$ cat config.mk
export PLATFORM = ihp-sg13g2
export DESIGN_NAME = bc_horner_seq
export DESIGN_NICKNAME = d
export VERILOG_FILES = /design/src/rtl/bc_horner_seq_pkg.sv /design/src/rtl/bc_horner_seq_timeout.sv /design/src/rtl/bc_horner_seq.sv
export SDC_FILE = /design/constraint.sdc
export NUM_CORES = 1
export LEC_CHECK = 0
export ABC_AREA = 1
export BUFFER_PORTS_ARGS = -buffer_cell sg13g2_buf_2
export CAP_MARGIN = 5
export CORE_AREA = 24 24 87 90
export CTS_CLUSTER_SIZE = 6
export DETAILED_ROUTE_END_ITERATION = 7
export DIE_AREA = 0 0 111 114
export PLACE_DENSITY_LB_ADDON = 0.1
export SLEW_MARGIN = 20
export SYNTH_ARGS = -nofsm -noshare
export SYNTH_HDL_FRONTEND = slang
export SYNTH_SLANG_ARGS = --single-unit
export TNS_END_PERCENT = 20
$ cat constraint.sdc
create_clock -name clk -period 1.8 [get_ports clk]
set_clock_uncertainty 0.15 [all_clocks]
set_input_delay 0.18 -clock clk [delete_from_list [all_inputs] [get_ports clk]]
set_output_delay 0.18 -clock clk [all_outputs]
set_load 0.1 [all_outputs]
$ cat src/rtl/bc_horner_seq_pkg.sv
// Shared definitions for the Horner-rule control block (BC), its datapath (BO) and benches.
package bc_pkg;

    typedef enum logic [2:0] {
        ST_IDLE = 3'd0,
        ST_LOAD = 3'd1,
        ST_MUL  = 3'd2,
        ST_WAIT = 3'd3,
        ST_ACC  = 3'd4,
        ST_DONE = 3'd5,
        ST_ERR  = 3'd6
    } bc_state_e;

    // H-input mux select values seen by the datapath
    localparam logic M_H_COEF = 1'b0;
    localparam logic M_H_MAC  = 1'b1;

endpackage

$ cat src/rtl/bc_horner_seq_timeout.sv
// Clear/enable WAIT-cycle counter; hit_o flags the last permitted WAIT cycle.
module bc_timeout
    import bc_pkg::*;
#(
    parameter int unsigned TIMEOUT = 15
) (
    input  logic clk,
    input  logic rst,
    input  logic clr_i,
    input  logic en_i,
    output logic hit_o
);

    if (TIMEOUT == 0) begin : g_disabled
        logic unused_ok;
        assign unused_ok = &{1'b0, clk, rst, clr_i, en_i};
        assign hit_o     = 1'b0;
    end else begin : g_counter
        localparam int unsigned CW = $clog2(TIMEOUT + 1);

        logic [CW-1:0] cnt_q, cnt_d;

        always_comb begin
            cnt_d = cnt_q;
            if (clr_i) begin
                cnt_d = '0;
            end else if (en_i && (cnt_q != CW'(TIMEOUT))) begin
                // saturates at TIMEOUT instead of wrapping
                cnt_d = cnt_q + 1'b1;
            end
        end

        always_ff @(posedge clk or negedge rst) begin
            if (!rst) begin
                cnt_q <= '0;
            end else begin
                cnt_q <= cnt_d;
            end
        end

        assign hit_o = (cnt_q == CW'(TIMEOUT - 1));
    end

endmodule

$ cat src/rtl/bc_horner_seq.sv
// Moore control FSM sequencing H = a[GRAU]; H = H*x + a[i] for i = GRAU-1 .. 0.
module bc_horner_seq
    import bc_pkg::*;
#(
    parameter int unsigned GRAU      = 3,
    parameter int unsigned IDX_W     = (GRAU < 1) ? 1 : $clog2(GRAU + 1),
    parameter int unsigned TIMEOUT   = 15,
    parameter bit          HOLD_DONE = 1'b0
) (
    input  logic             clk,
    input  logic             rst,
    input  logic             permit_i,
    input  logic             cancel_i,
    input  logic             mul_ok_i,
    output logic             ready_o,
    output logic             feito_o,
    output logic             erro_o,
    output logic             lx_o,
    output logic             lh_o,
    output logic             m_h_o,
    output logic             mul_start_o,
    output logic [IDX_W-1:0] coef_idx_o
);

    bc_state_e        state_q, state_d;
    logic [IDX_W-1:0] idx_q, idx_d;
    logic             to_hit;

    bc_timeout #(.TIMEOUT(TIMEOUT)) u_timeout (
        .clk   (clk),
        .rst   (rst),
        .clr_i (state_q == ST_MUL),
        .en_i  (state_q == ST_WAIT),
        .hit_o (to_hit)
    );

    always_comb begin
        // NOTE: every comb output gets a default first, so no path can infer a latch.
        state_d = state_q;
        idx_d   = idx_q;
        unique case (state_q)
            ST_IDLE: if (permit_i) begin
                state_d = ST_LOAD;
                idx_d   = IDX_W'(GRAU);
            end
            ST_LOAD: if (GRAU == 0) begin
                state_d = ST_DONE;
            end else begin
                state_d = ST_MUL;
                idx_d   = idx_q - 1'b1;
            end
            ST_MUL:  state_d = ST_WAIT;
            ST_WAIT: if (mul_ok_i) begin
                state_d = ST_ACC;
            end else if (to_hit) begin
                state_d = ST_ERR;
            end
            ST_ACC: if (idx_q == '0) begin
                state_d = ST_DONE;
            end else begin
                state_d = ST_MUL;
                idx_d   = idx_q - 1'b1;
            end
            // a held permit keeps DONE so it cannot immediately restart the block
            ST_DONE: if (!HOLD_DONE || !permit_i) begin
                state_d = ST_IDLE;
            end
            ST_ERR:  state_d = ST_IDLE;
            default: state_d = ST_IDLE;
        endcase
        if (cancel_i) begin
            state_d = ST_IDLE;
            idx_d   = '0;
        end
    end

    always_ff @(posedge clk or negedge rst) begin
        // NOTE: state registers use non-blocking assignments so all flops update together.
        if (!rst) begin
            state_q <= ST_IDLE;
            idx_q   <= '0;
        end else begin
            state_q <= state_d;
            idx_q   <= idx_d;
        end
    end

    assign ready_o     = (state_q == ST_IDLE);
    assign feito_o     = (state_q == ST_DONE);
    assign erro_o      = (state_q == ST_ERR);
    assign lx_o        = (state_q == ST_LOAD);
    assign lh_o        = (state_q == ST_LOAD) || (state_q == ST_ACC);
    assign m_h_o       = (state_q == ST_ACC) ? M_H_MAC : M_H_COEF;
    assign mul_start_o = (state_q == ST_MUL);
    assign coef_idx_o  = idx_q;

endmodule

==> impl_metrics.env, run 1 <==
export IMPL_relSlewSlack_pct=91.4
export IMPL_grtUsageTotal_pct=2.36
export IMPL_place_inst=90
export IMPL_clkPwrFrac_pct=12.5
export IMPL_grt_max_degree=9
export IMPL_die_x_um=111
export IMPL_syn_instance_count=76
export IMPL_critical_path_class="reg2out"
export IMPL_worstPathArrival_ps=990
export IMPL_drt_iter0_markers=11
export IMPL_grt_overflow_total=0
export IMPL_p_leak_nw=164
export IMPL_antenna_found_initial=0
export IMPL_seq_area_frac_synth_pct=43.0
export IMPL_die_h_um=114
export IMPL_gp_congestion=0.505
export IMPL_r2r_worst_path_cells=4
export IMPL_vias=506
export IMPL_portBuffers=13
export IMPL_reg2reg_to="u_timeout.g_counter.cnt_q[1]$_DFFE_PN0P_"
export IMPL_h_tree_depth=1
export IMPL_wire_per_inst_um=20.9
export IMPL_grt_pass1_wl_mm=3.07
export IMPL_cp_max_fo=7
export IMPL_finalSetupTns_ps=0
export IMPL_max_cap_viol_count=0
export IMPL_synth_compound_area_share_pct=6.73
export IMPL_die_area_um2=12700
export IMPL_path_clk_slew_ps=60
export IMPL_reg2reg_slack_ps=710
export IMPL_tap_cells=0
export IMPL_synth_comb_area_leader="simple AND/OR/NAND/NOR gates"
export IMPL_synth_xor_area_share_pct=4.25
export IMPL_placed_area_um2=1150
export IMPL_muxShareOfSynthArea_pct=0
export IMPL_cts_max_path_buffers=2
export IMPL_diodes=0
export IMPL_num_io_pins=14
export IMPL_combinationalPowerShare_pct=33.4
export IMPL_start_kind="flip-flop"
export IMPL_hpwlAfterDp_mm=1.65
export IMPL_design_area_um2=1200
export IMPL_clkLatencyLatePin_ps=160
export IMPL_synth_fp_nets=81
export IMPL_cts_setup_buffers=0
export IMPL_setup_viol=0
export IMPL_p_sw_share_pct=35.9
export IMPL_reg2reg_from="state_q[0]$_DFFE_PN0P_"
export IMPL_finalNetCount=101
export IMPL_grt_pass1_vias=532
export IMPL_status="completed"
export IMPL_fin_crit_sh_pct=73.5
export IMPL_fmaxAchievable_mhz=756
export IMPL_p_seq_share_pct=54.1
export IMPL_clock_root_buffer="buf_2"
export IMPL_tightest_slew_ps=216
export IMPL_yosys_area_share_simple_pct=38.2
export IMPL_drv_fanout=0
export IMPL_hp_class="in2async"
export IMPL_intPower_mw=0.407
export IMPL_start_util_pct=27.0
export IMPL_rsz0062_at_grt="no"
export IMPL_cellPowerDensity_nw_per_um2=530
export IMPL_vias_per_cell=5.33
export IMPL_core_um2=3800
export IMPL_layout_cells_non_filler=95
export IMPL_first_pass_iters=4
export IMPL_numCtsBuffers=3
export IMPL_pre_cts_ws_ps=642
export IMPL_drt_wl_total_mm=1.99
export IMPL_yosysWarnings=1
export IMPL_setup_slack_ps=478
export IMPL_drive_above_1_share_pct=26.3
export IMPL_final_antenna_net_count=0
export IMPL_drc=0
export IMPL_cts_tree="done"
export IMPL_yosysUniqueCellTypes=19
export IMPL_netlist_area_um2=1030
export IMPL_fin_crit_ps=1320
export IMPL_whs_ps=57.2
export IMPL_end_kind="output port"
export IMPL_ys_seq_elements=9
export IMPL_report_final_slew_viol_count=0
export IMPL_synth_area_per_cell_um2=13.5
export IMPL_cts_sinks=9
export IMPL_rows=16
export IMPL_switching_power_mw=0.228
export IMPL_ir_worst_vdd_mv=2.77
export IMPL_hold_viol=0
export IMPL_syn_to_final_growth_pct=17.0
export IMPL_required_ps=1470
## timing repair
| item | 4_1_cts | 5_1_grt |
|---|---|---|
| hold buffers | 1 | 0 |
| endpoints found under the setup margin | 0 | 0 |
| resized for setup | 0 | 0 |
| endpoints found under the hold margin | 1 | 0 |
## cells in the mapped netlist (all sizes together)
cell type / number / area [um2]
dfrbpq: 9 / 441
nand2b: 1 / 9.07
xor2: 2 / 29.0
nor3: 6 / 61.7
nor2: 6 / 50.8
xnor2: 1 / 14.5
nand2: 19 / 138
and2: 1 / 9.07
nor2b: 4 / 47.2
inv: 12 / 79.8
nand3b: 1 / 12.7
a21oi: 7 / 68.9
nand3: 7 / 63.5
## cell usage in the layout, fill, tap and decap left out, drive strengths merged, types with 2 or more instances in the layout
cell / count
xor2: 2
nor2: 6
nand2: 19
nand3: 7
dfrbpq: 9
inv: 13
nor3: 6
buf: 17
a21oi: 7
nor2b: 4
## metrics by stage
step,util [%],total power [mW]
floorplan,-,0.516
global placement,30.2,0.567
detailed placement,30.2,0.563
CTS,31.5,0.644
global route,31.5,0.668
finish,31.5,0.635
## power groups by stage
| stage | clock network, mW | registers (mW) | logic [mW] |
|---|---|---|---|
| floorplan | 0 | 0.374 | 0.141 |
| global placement | 0 | 0.349 | 0.218 |
| detailed placement | 0 | 0.349 | 0.214 |
| CTS | 0.0844 | 0.344 | 0.216 |
| finish | 0.0793 | 0.344 | 0.212 |
| global route | 0.0902 | 0.348 | 0.230 |
## kinds of logic after synthesis
group,after synthesis
compound gates,7
xor+xnor,3
buf+inv,12
flops,9
simple gates,45
## sequential cells by signal, summed over array words and instances (netlist names)
name                       flops
u_timeout.g_counter.cnt_q      4
coef_idx_o                     2
state_q                        3
## worst max-delay path: stages (launching register included)
cell	delay, ps
dfrbpq_1	240
inv_1	90
nand3_1	150
nand2_1	110
buf_2	240
## layout make-up
cell class | instances | area [um2]
Inverter | 12 | 79.8
Sequential cell | 9 | 441
Clock buffer | 3 | 27.2
Multi-Input combinational cell | 55 | 504
Clock inverter | 1 | 5.44
Fill cell | 270 | 2600
Timing Repair Buffer | 15 | 142
## per-layer routing
layer | up-vias | track usage (%) | wire length (um)
Metal1 | 284 | - | -
Metal2 | 213 | 4.94 | 833
Metal3 | 9 | 4.52 | 1080
Metal4 | 0 | 0 | 77
Metal5 | - | 0 | 0
## how the worst max path moves through the flow
stage	to	startpoint	depth (start not counted)
final	lh_o	state_q[1]$_DFFE_PN0P_	4
after global routing	lh_o	state_q[1]$_DFFE_PN0P_	4
after CTS	lh_o	state_q[1]$_DFFE_PN0P_	4
after detailed placement	lh_o	state_q[1]$_DFFE_PN0P_	4
after global placement	lh_o	state_q[1]$_DFFE_PN0P_	4
after floorplan	erro_o	state_q[2]$_DFFE_PN0P_	2
Note: power is estimated with default switching activity, not from simulation.
==> inputs of run 2 (changes only) <==
==> constraint.sdc (replaced) <==
create_clock -name clk -period 1.15 [get_ports clk]
set_clock_uncertainty 0.15 [all_clocks]
set_input_delay 0.115 -clock clk [delete_from_list [all_inputs] [get_ports clk]]
set_output_delay 0.115 -clock clk [all_outputs]
set_load 0.1 [all_outputs]
==> impl_metrics.env, run 2 (synthesis results as in run 1) <==
export IMPL_whs_ps=8.60
export IMPL_grt_max_degree=9
export IMPL_h_tree_depth=1
export IMPL_pre_cts_ws_ps=109
export IMPL_start_kind="flip-flop"
export IMPL_nFillCells=256
export IMPL_layout_cells_non_filler=99
export IMPL_core_um2=3800
export IMPL_die_x_um=111
export IMPL_cts_sinks=9
export IMPL_grtUsageTotal_pct=2.39
export IMPL_max_flop_register="u_timeout.g_counter.cnt_q"
export IMPL_clock_root_buffer="buf_2"
export IMPL_switching_power_mw=0.370
export IMPL_hold_viol=0
export IMPL_relSlewSlack_pct=91.2
export IMPL_drv_fanout=0
export IMPL_vias=519
export IMPL_finalSetupTns_ps=0
export IMPL_placed_area_um2=1170
export IMPL_dr_wl_metal3_mm=1.03
export IMPL_cp_max_fo=4
export IMPL_clkPwrFrac_pct=12.2
export IMPL_grt_pass1_vias=540
export IMPL_design_area_um2=1310
export IMPL_hp_class="in2async"
export IMPL_required_ps=880
export IMPL_critPathLaunch="state_q[1]$_DFFE_PN0P_"
export IMPL_cts_max_path_buffers=2
export IMPL_antenna_found_initial=0
export IMPL_tightest_slew_ps=220
export IMPL_path_clk_slew_ps=60
export IMPL_intPower_mw=0.677
export IMPL_finalNetCount=105
export IMPL_drive_above_1_share_pct=29.3
export IMPL_drt_iter0_markers=39
export IMPL_ir_worst_vdd_mv=4.73
export IMPL_final_antenna_net_count=0
export IMPL_vias_per_cell=5.24
export IMPL_cts_tree="done"
export IMPL_drt_wl_total_mm=1.98
export IMPL_drc=0
export IMPL_report_final_slew_viol_count=0
export IMPL_final_common_cell="nand2_1"
export IMPL_gp_congestion=0.504
export IMPL_path_delay_family="buffers and inverters"
export IMPL_clkLatencyLatePin_ps=160
export IMPL_p_sw_share_pct=35.3
export IMPL_p_seq_share_pct=51.4
export IMPL_setup_viol=0
export IMPL_place_inst=93
export IMPL_status="completed"
export IMPL_p_leak_nw=163
export IMPL_worstPathArrival_ps=820
export IMPL_layout_common_cells="18 x nand2_1, 11 x inv_1, 10 x buf_2"
export IMPL_critical_path_buf_inv_count=2
export IMPL_syn_to_final_growth_pct=27.4
export IMPL_tap_cells=0
export IMPL_largest_reg_flops=4
export IMPL_start_util_pct=27.0
export IMPL_first_pass_iters=3
export IMPL_critical_path_class="reg2out"
export IMPL_hpwlAfterDp_mm=1.61
export IMPL_die_h_um=114
export IMPL_rows=16
export IMPL_rsz0062_at_grt="yes"
export IMPL_fmaxAchievable_mhz=921
export IMPL_end_kind="output port"
export IMPL_reg2reg_to="state_q[0]$_DFFE_PN0P_"
export IMPL_cellPowerDensity_nw_per_um2=801
export IMPL_grt_pass1_wl_mm=3.07
export IMPL_crit_slowest_cell="dfrbpq_2"
export IMPL_metal4_length_um=63
export IMPL_grt_overflow_total=0
export IMPL_wire_per_inst_um=20.0
export IMPL_path_cells="buf_1 -> nor3_2 -> buf_8"
export IMPL_r2r_worst_path_cells=5
export IMPL_numCtsBuffers=3
export IMPL_critPathMaxStageDelay_ps=200
export IMPL_diodes=0
export IMPL_fin_crit_ps=1090
export IMPL_reg2reg_slack_ps=160
export IMPL_num_io_pins=14
export IMPL_reg2reg_from="state_q[1]$_DFFE_PN0P_"
export IMPL_portBuffers=13
export IMPL_max_cap_viol_count=0
export IMPL_die_area_um2=12700
export IMPL_setup_slack_ps=64.7
export IMPL_combinationalPowerShare_pct=36.5
export IMPL_wl_metal2_um=891
export IMPL_fin_crit_sh_pct=94.4
==> run 2: worst max path at each step <==
stage                                                to  slack, ps  cells after the start
4_1_cts                                            lh_o        -10                      3
5_1_grt                                            lh_o         -2                      4
3_3_place_gp   u_timeout.g_counter.cnt_q[0]$_DFFE_PN0P_        100                      6
3_5_place_dp                                       lh_o        110                      3
6_report                                          m_h_o         60                      3
2_1_floorplan                                    erro_o       -360                      2
==> run 2: per-stage QoR <==
step	power (mW)	util (%)
3_3_place_gp	0.891	30.8
5_1_grt	1.10	34.4
2_1_floorplan	0.807	-
6_report	1.05	34.4
4_1_cts	1.03	32.9
3_5_place_dp	0.886	30.8
==> run 2: power by group through the flow <==
stage               clock network [mW]  registers, mW  logic [mW]
detailed placement                   0          0.542       0.344
floorplan                            0          0.586       0.221
global route                     0.147          0.541       0.409
CTS                              0.135          0.534       0.365
global placement                     0          0.543       0.349
finish                           0.127          0.538       0.382
==> run 2: timing repair <==
action / in CTS / in global routing
setup buffers: 0 / 1
hold buffers: 1 / 0
cloned: 0 / 0
resized for setup: 5 / 9
endpoints found under the setup margin: 4 / 7
hold endpoints to repair: 2 / 0
pin swaps: 0 / 2
==> run 2: routing by layer <==
metal	GRT usage (%)	vias up	part of all wire, %
Metal1	-	292	-
Metal2	5.48	222	45
Metal3	4.23	5	52
Metal4	0	0	3.2
Metal5	0	-	0
==> run 2: cell type report <==
type	count	area [um2]	area share, %
Multi-Input combinational cell	55	508	38.9
Sequential cell	9	446	34.2
Timing Repair Buffer	19	240	18.3
Inverter	12	79.8	6.11
Clock buffer	3	27.2	2.08
Clock inverter	1	5.44	0.417
==> inputs of run 3 (changes only) <==
--- a/config.mk
+++ b/config.mk
@@ -8,10 +8,10 @@
 export ABC_AREA = 1
 export BUFFER_PORTS_ARGS = -buffer_cell sg13g2_buf_2
 export CAP_MARGIN = 5
-export CORE_AREA = 24 24 87 90
+export CORE_AREA = 22 22 85 88
 export CTS_CLUSTER_SIZE = 6
 export DETAILED_ROUTE_END_ITERATION = 7
-export DIE_AREA = 0 0 111 114
+export DIE_AREA = 0 0 107 110
 export PLACE_DENSITY_LB_ADDON = 0.1
 export SLEW_MARGIN = 20
 export SYNTH_ARGS = -nofsm -noshare
==> impl_metrics.env, run 3 (synthesis results as in run 1) <==
export IMPL_hold_end="state_q[1]$_DFFE_PN0P_"
export IMPL_r2r_worst_path_cells=6
export IMPL_setup_viol=0
export IMPL_metal4_length_um=0
export IMPL_cts_sinks=9
export IMPL_max_cap_viol_count=0
export IMPL_hold_depth=5
export IMPL_vias=504
export IMPL_core_um2=4040
export IMPL_cp_max_fo=4
export IMPL_final_antenna_net_count=0
export IMPL_max_flop_register="u_timeout.g_counter.cnt_q"
export IMPL_grt_pass1_wl_mm=3.05
export IMPL_relSlewSlack_pct=91.4
export IMPL_syn_to_final_growth_pct=27.8
export IMPL_drt_iter0_markers=13
export IMPL_die_area_um2=11800
export IMPL_wire_per_inst_um=19.7
export IMPL_cts_tree="done"
export IMPL_drv_fanout=0
export IMPL_final_common_cell="nand2_1"
export IMPL_antenna_found_initial=0
export IMPL_drc=0
export IMPL_grt_max_degree=9
export IMPL_start_util_pct=25.4
export IMPL_cts_setup_buffers=0
export IMPL_final_core_util_pct=32.4
export IMPL_largest_reg_flops=4
export IMPL_min_from="mul_ok_i"
export IMPL_start_kind="flip-flop"
export IMPL_ir_worst_vdd_mv=7.57
export IMPL_rows=17
export IMPL_path_cells="buf_1 -> nor3_1 -> buf_2"
export IMPL_hold_viol=0
export IMPL_required_ps=880
export IMPL_die_h_um=110
export IMPL_finalPower_mw=1.04
export IMPL_regArea_um2=445
export IMPL_fmaxAchievable_mhz=913
export IMPL_reg2reg_slack_ps=150
export IMPL_drt_wl_total_mm=1.95
export IMPL_portBuffers=13
export IMPL_cellPowerDensity_nw_per_um2=796
export IMPL_vias_per_cell=5.09
export IMPL_num_io_pins=14
export IMPL_h_tree_depth=1
export IMPL_die_x_um=107
export IMPL_clkLatencyLatePin_ps=160
export IMPL_layout_common_cells="18 x nand2_1, 12 x buf_2, 11 x inv_1"
export IMPL_p_leak_nw=176
export IMPL_rsz0062_at_grt="yes"
export IMPL_fin_crit_ps=1090
export IMPL_critPathMaxStageDelay_ps=240
export IMPL_hpwlAfterDp_mm=1.63
export IMPL_gp_congestion=0.465
export IMPL_reg2reg_from="state_q[2]$_DFFE_PN0P_"
export IMPL_tightest_slew_ps=216
export IMPL_finalNetCount=105
export IMPL_end_kind="output port"
export IMPL_status="completed"
export IMPL_grt_overflow_total=0
export IMPL_critical_path_buf_inv_count=2
export IMPL_crit_slowest_cell="buf_2"
export IMPL_tap_cells=0
export IMPL_path_clk_slew_ps=60
export IMPL_critPathLaunch="state_q[1]$_DFFE_PN0P_"
export IMPL_clock_root_buffer="buf_2"
export IMPL_fin_crit_sh_pct=95.2
export IMPL_diodes=0
export IMPL_critical_path_class="reg2out"
export IMPL_wl_metal2_mm=1.16
export IMPL_dr_wl_metal3_um=795
export IMPL_reg2reg_to="u_timeout.g_counter.cnt_q[2]$_DFFE_PN0P_"
export IMPL_numCtsBuffers=3
export IMPL_first_pass_iters=3
export IMPL_hp_class="in2reg"
export IMPL_worstPathArrival_ps=830
export IMPL_drive_above_1_share_pct=29.3
export IMPL_multi_input_area_um2=508
export IMPL_report_final_slew_viol_count=0
export IMPL_grtUsageTotal_pct=2.44
export IMPL_nFillCells=279
export IMPL_cts_max_path_buffers=2
export IMPL_path_delay_family="buffers and inverters"
export IMPL_grt_pass1_vias=555
-- run 3: power breakdown --
part	switching, mW	internal [mW]	total, mW
sequential	0.0424	0.495	0.538
combinational	0.255	0.124	0.379
clock	0.0719	0.0545	0.127
-- run 3: cell type report --
| type | instances | area share [%] |
|---|---|---|
| multi-input combinational | 55 | 38.8 |
| timing repair buffer | 19 | 18.7 |
| sequential | 9 | 33.9 |
| inverter | 12 | 6.09 |
| clock inverter | 1 | 0.416 |
| clock buffer | 3 | 2.08 |
-- run 3: timing repair --
item                                    CTS  global route
gates resized for setup                   6             6
hold buffers                              2             0
pin swaps                                 0             1
endpoints found under the hold margin     3             0
endpoints found under the setup margin    4             5
-- run 3: worst max path at each step --
stage                                                           to  depth (start not counted)
final                                                      feito_o                          3
after global routing                                          lx_o                          4
after CTS                                                     lx_o                          4
after detailed placement  u_timeout.g_counter.cnt_q[1]$_DFFE_PN0P_                          5
after global placement                                 mul_start_o                          4
after floorplan                                             erro_o                          2
-- run 3: tightest hold or removal path: stages --
cell and delay, ps:
buf_2 60, inv_1 40, nor2b_2 100, nor3_1 50
nor2_1 50
-- run 3: stage by stage --
step	std cells	TNS, ps	area [um2]	hold WS, ps	worst slack (ps)
floorplan	76	-1970	1030	20.9	-360
global placement	93	0	1170	114	94.6
detailed placement	93	0	1170	115	99.4
CTS	99	0	1270	157	6.30
global route	99	-46.6	1310	173	-25.7
finish	99	0	1310	161	55.0
-- run 3: metal layers --
layer   track usage, %  up-vias  share of wire (%)
Metal2            6.50      213                 59
Metal3            3.60        0                 41
Metal1               -      291                  -
Metal5               0        -                  0
Metal4               0        0                  0
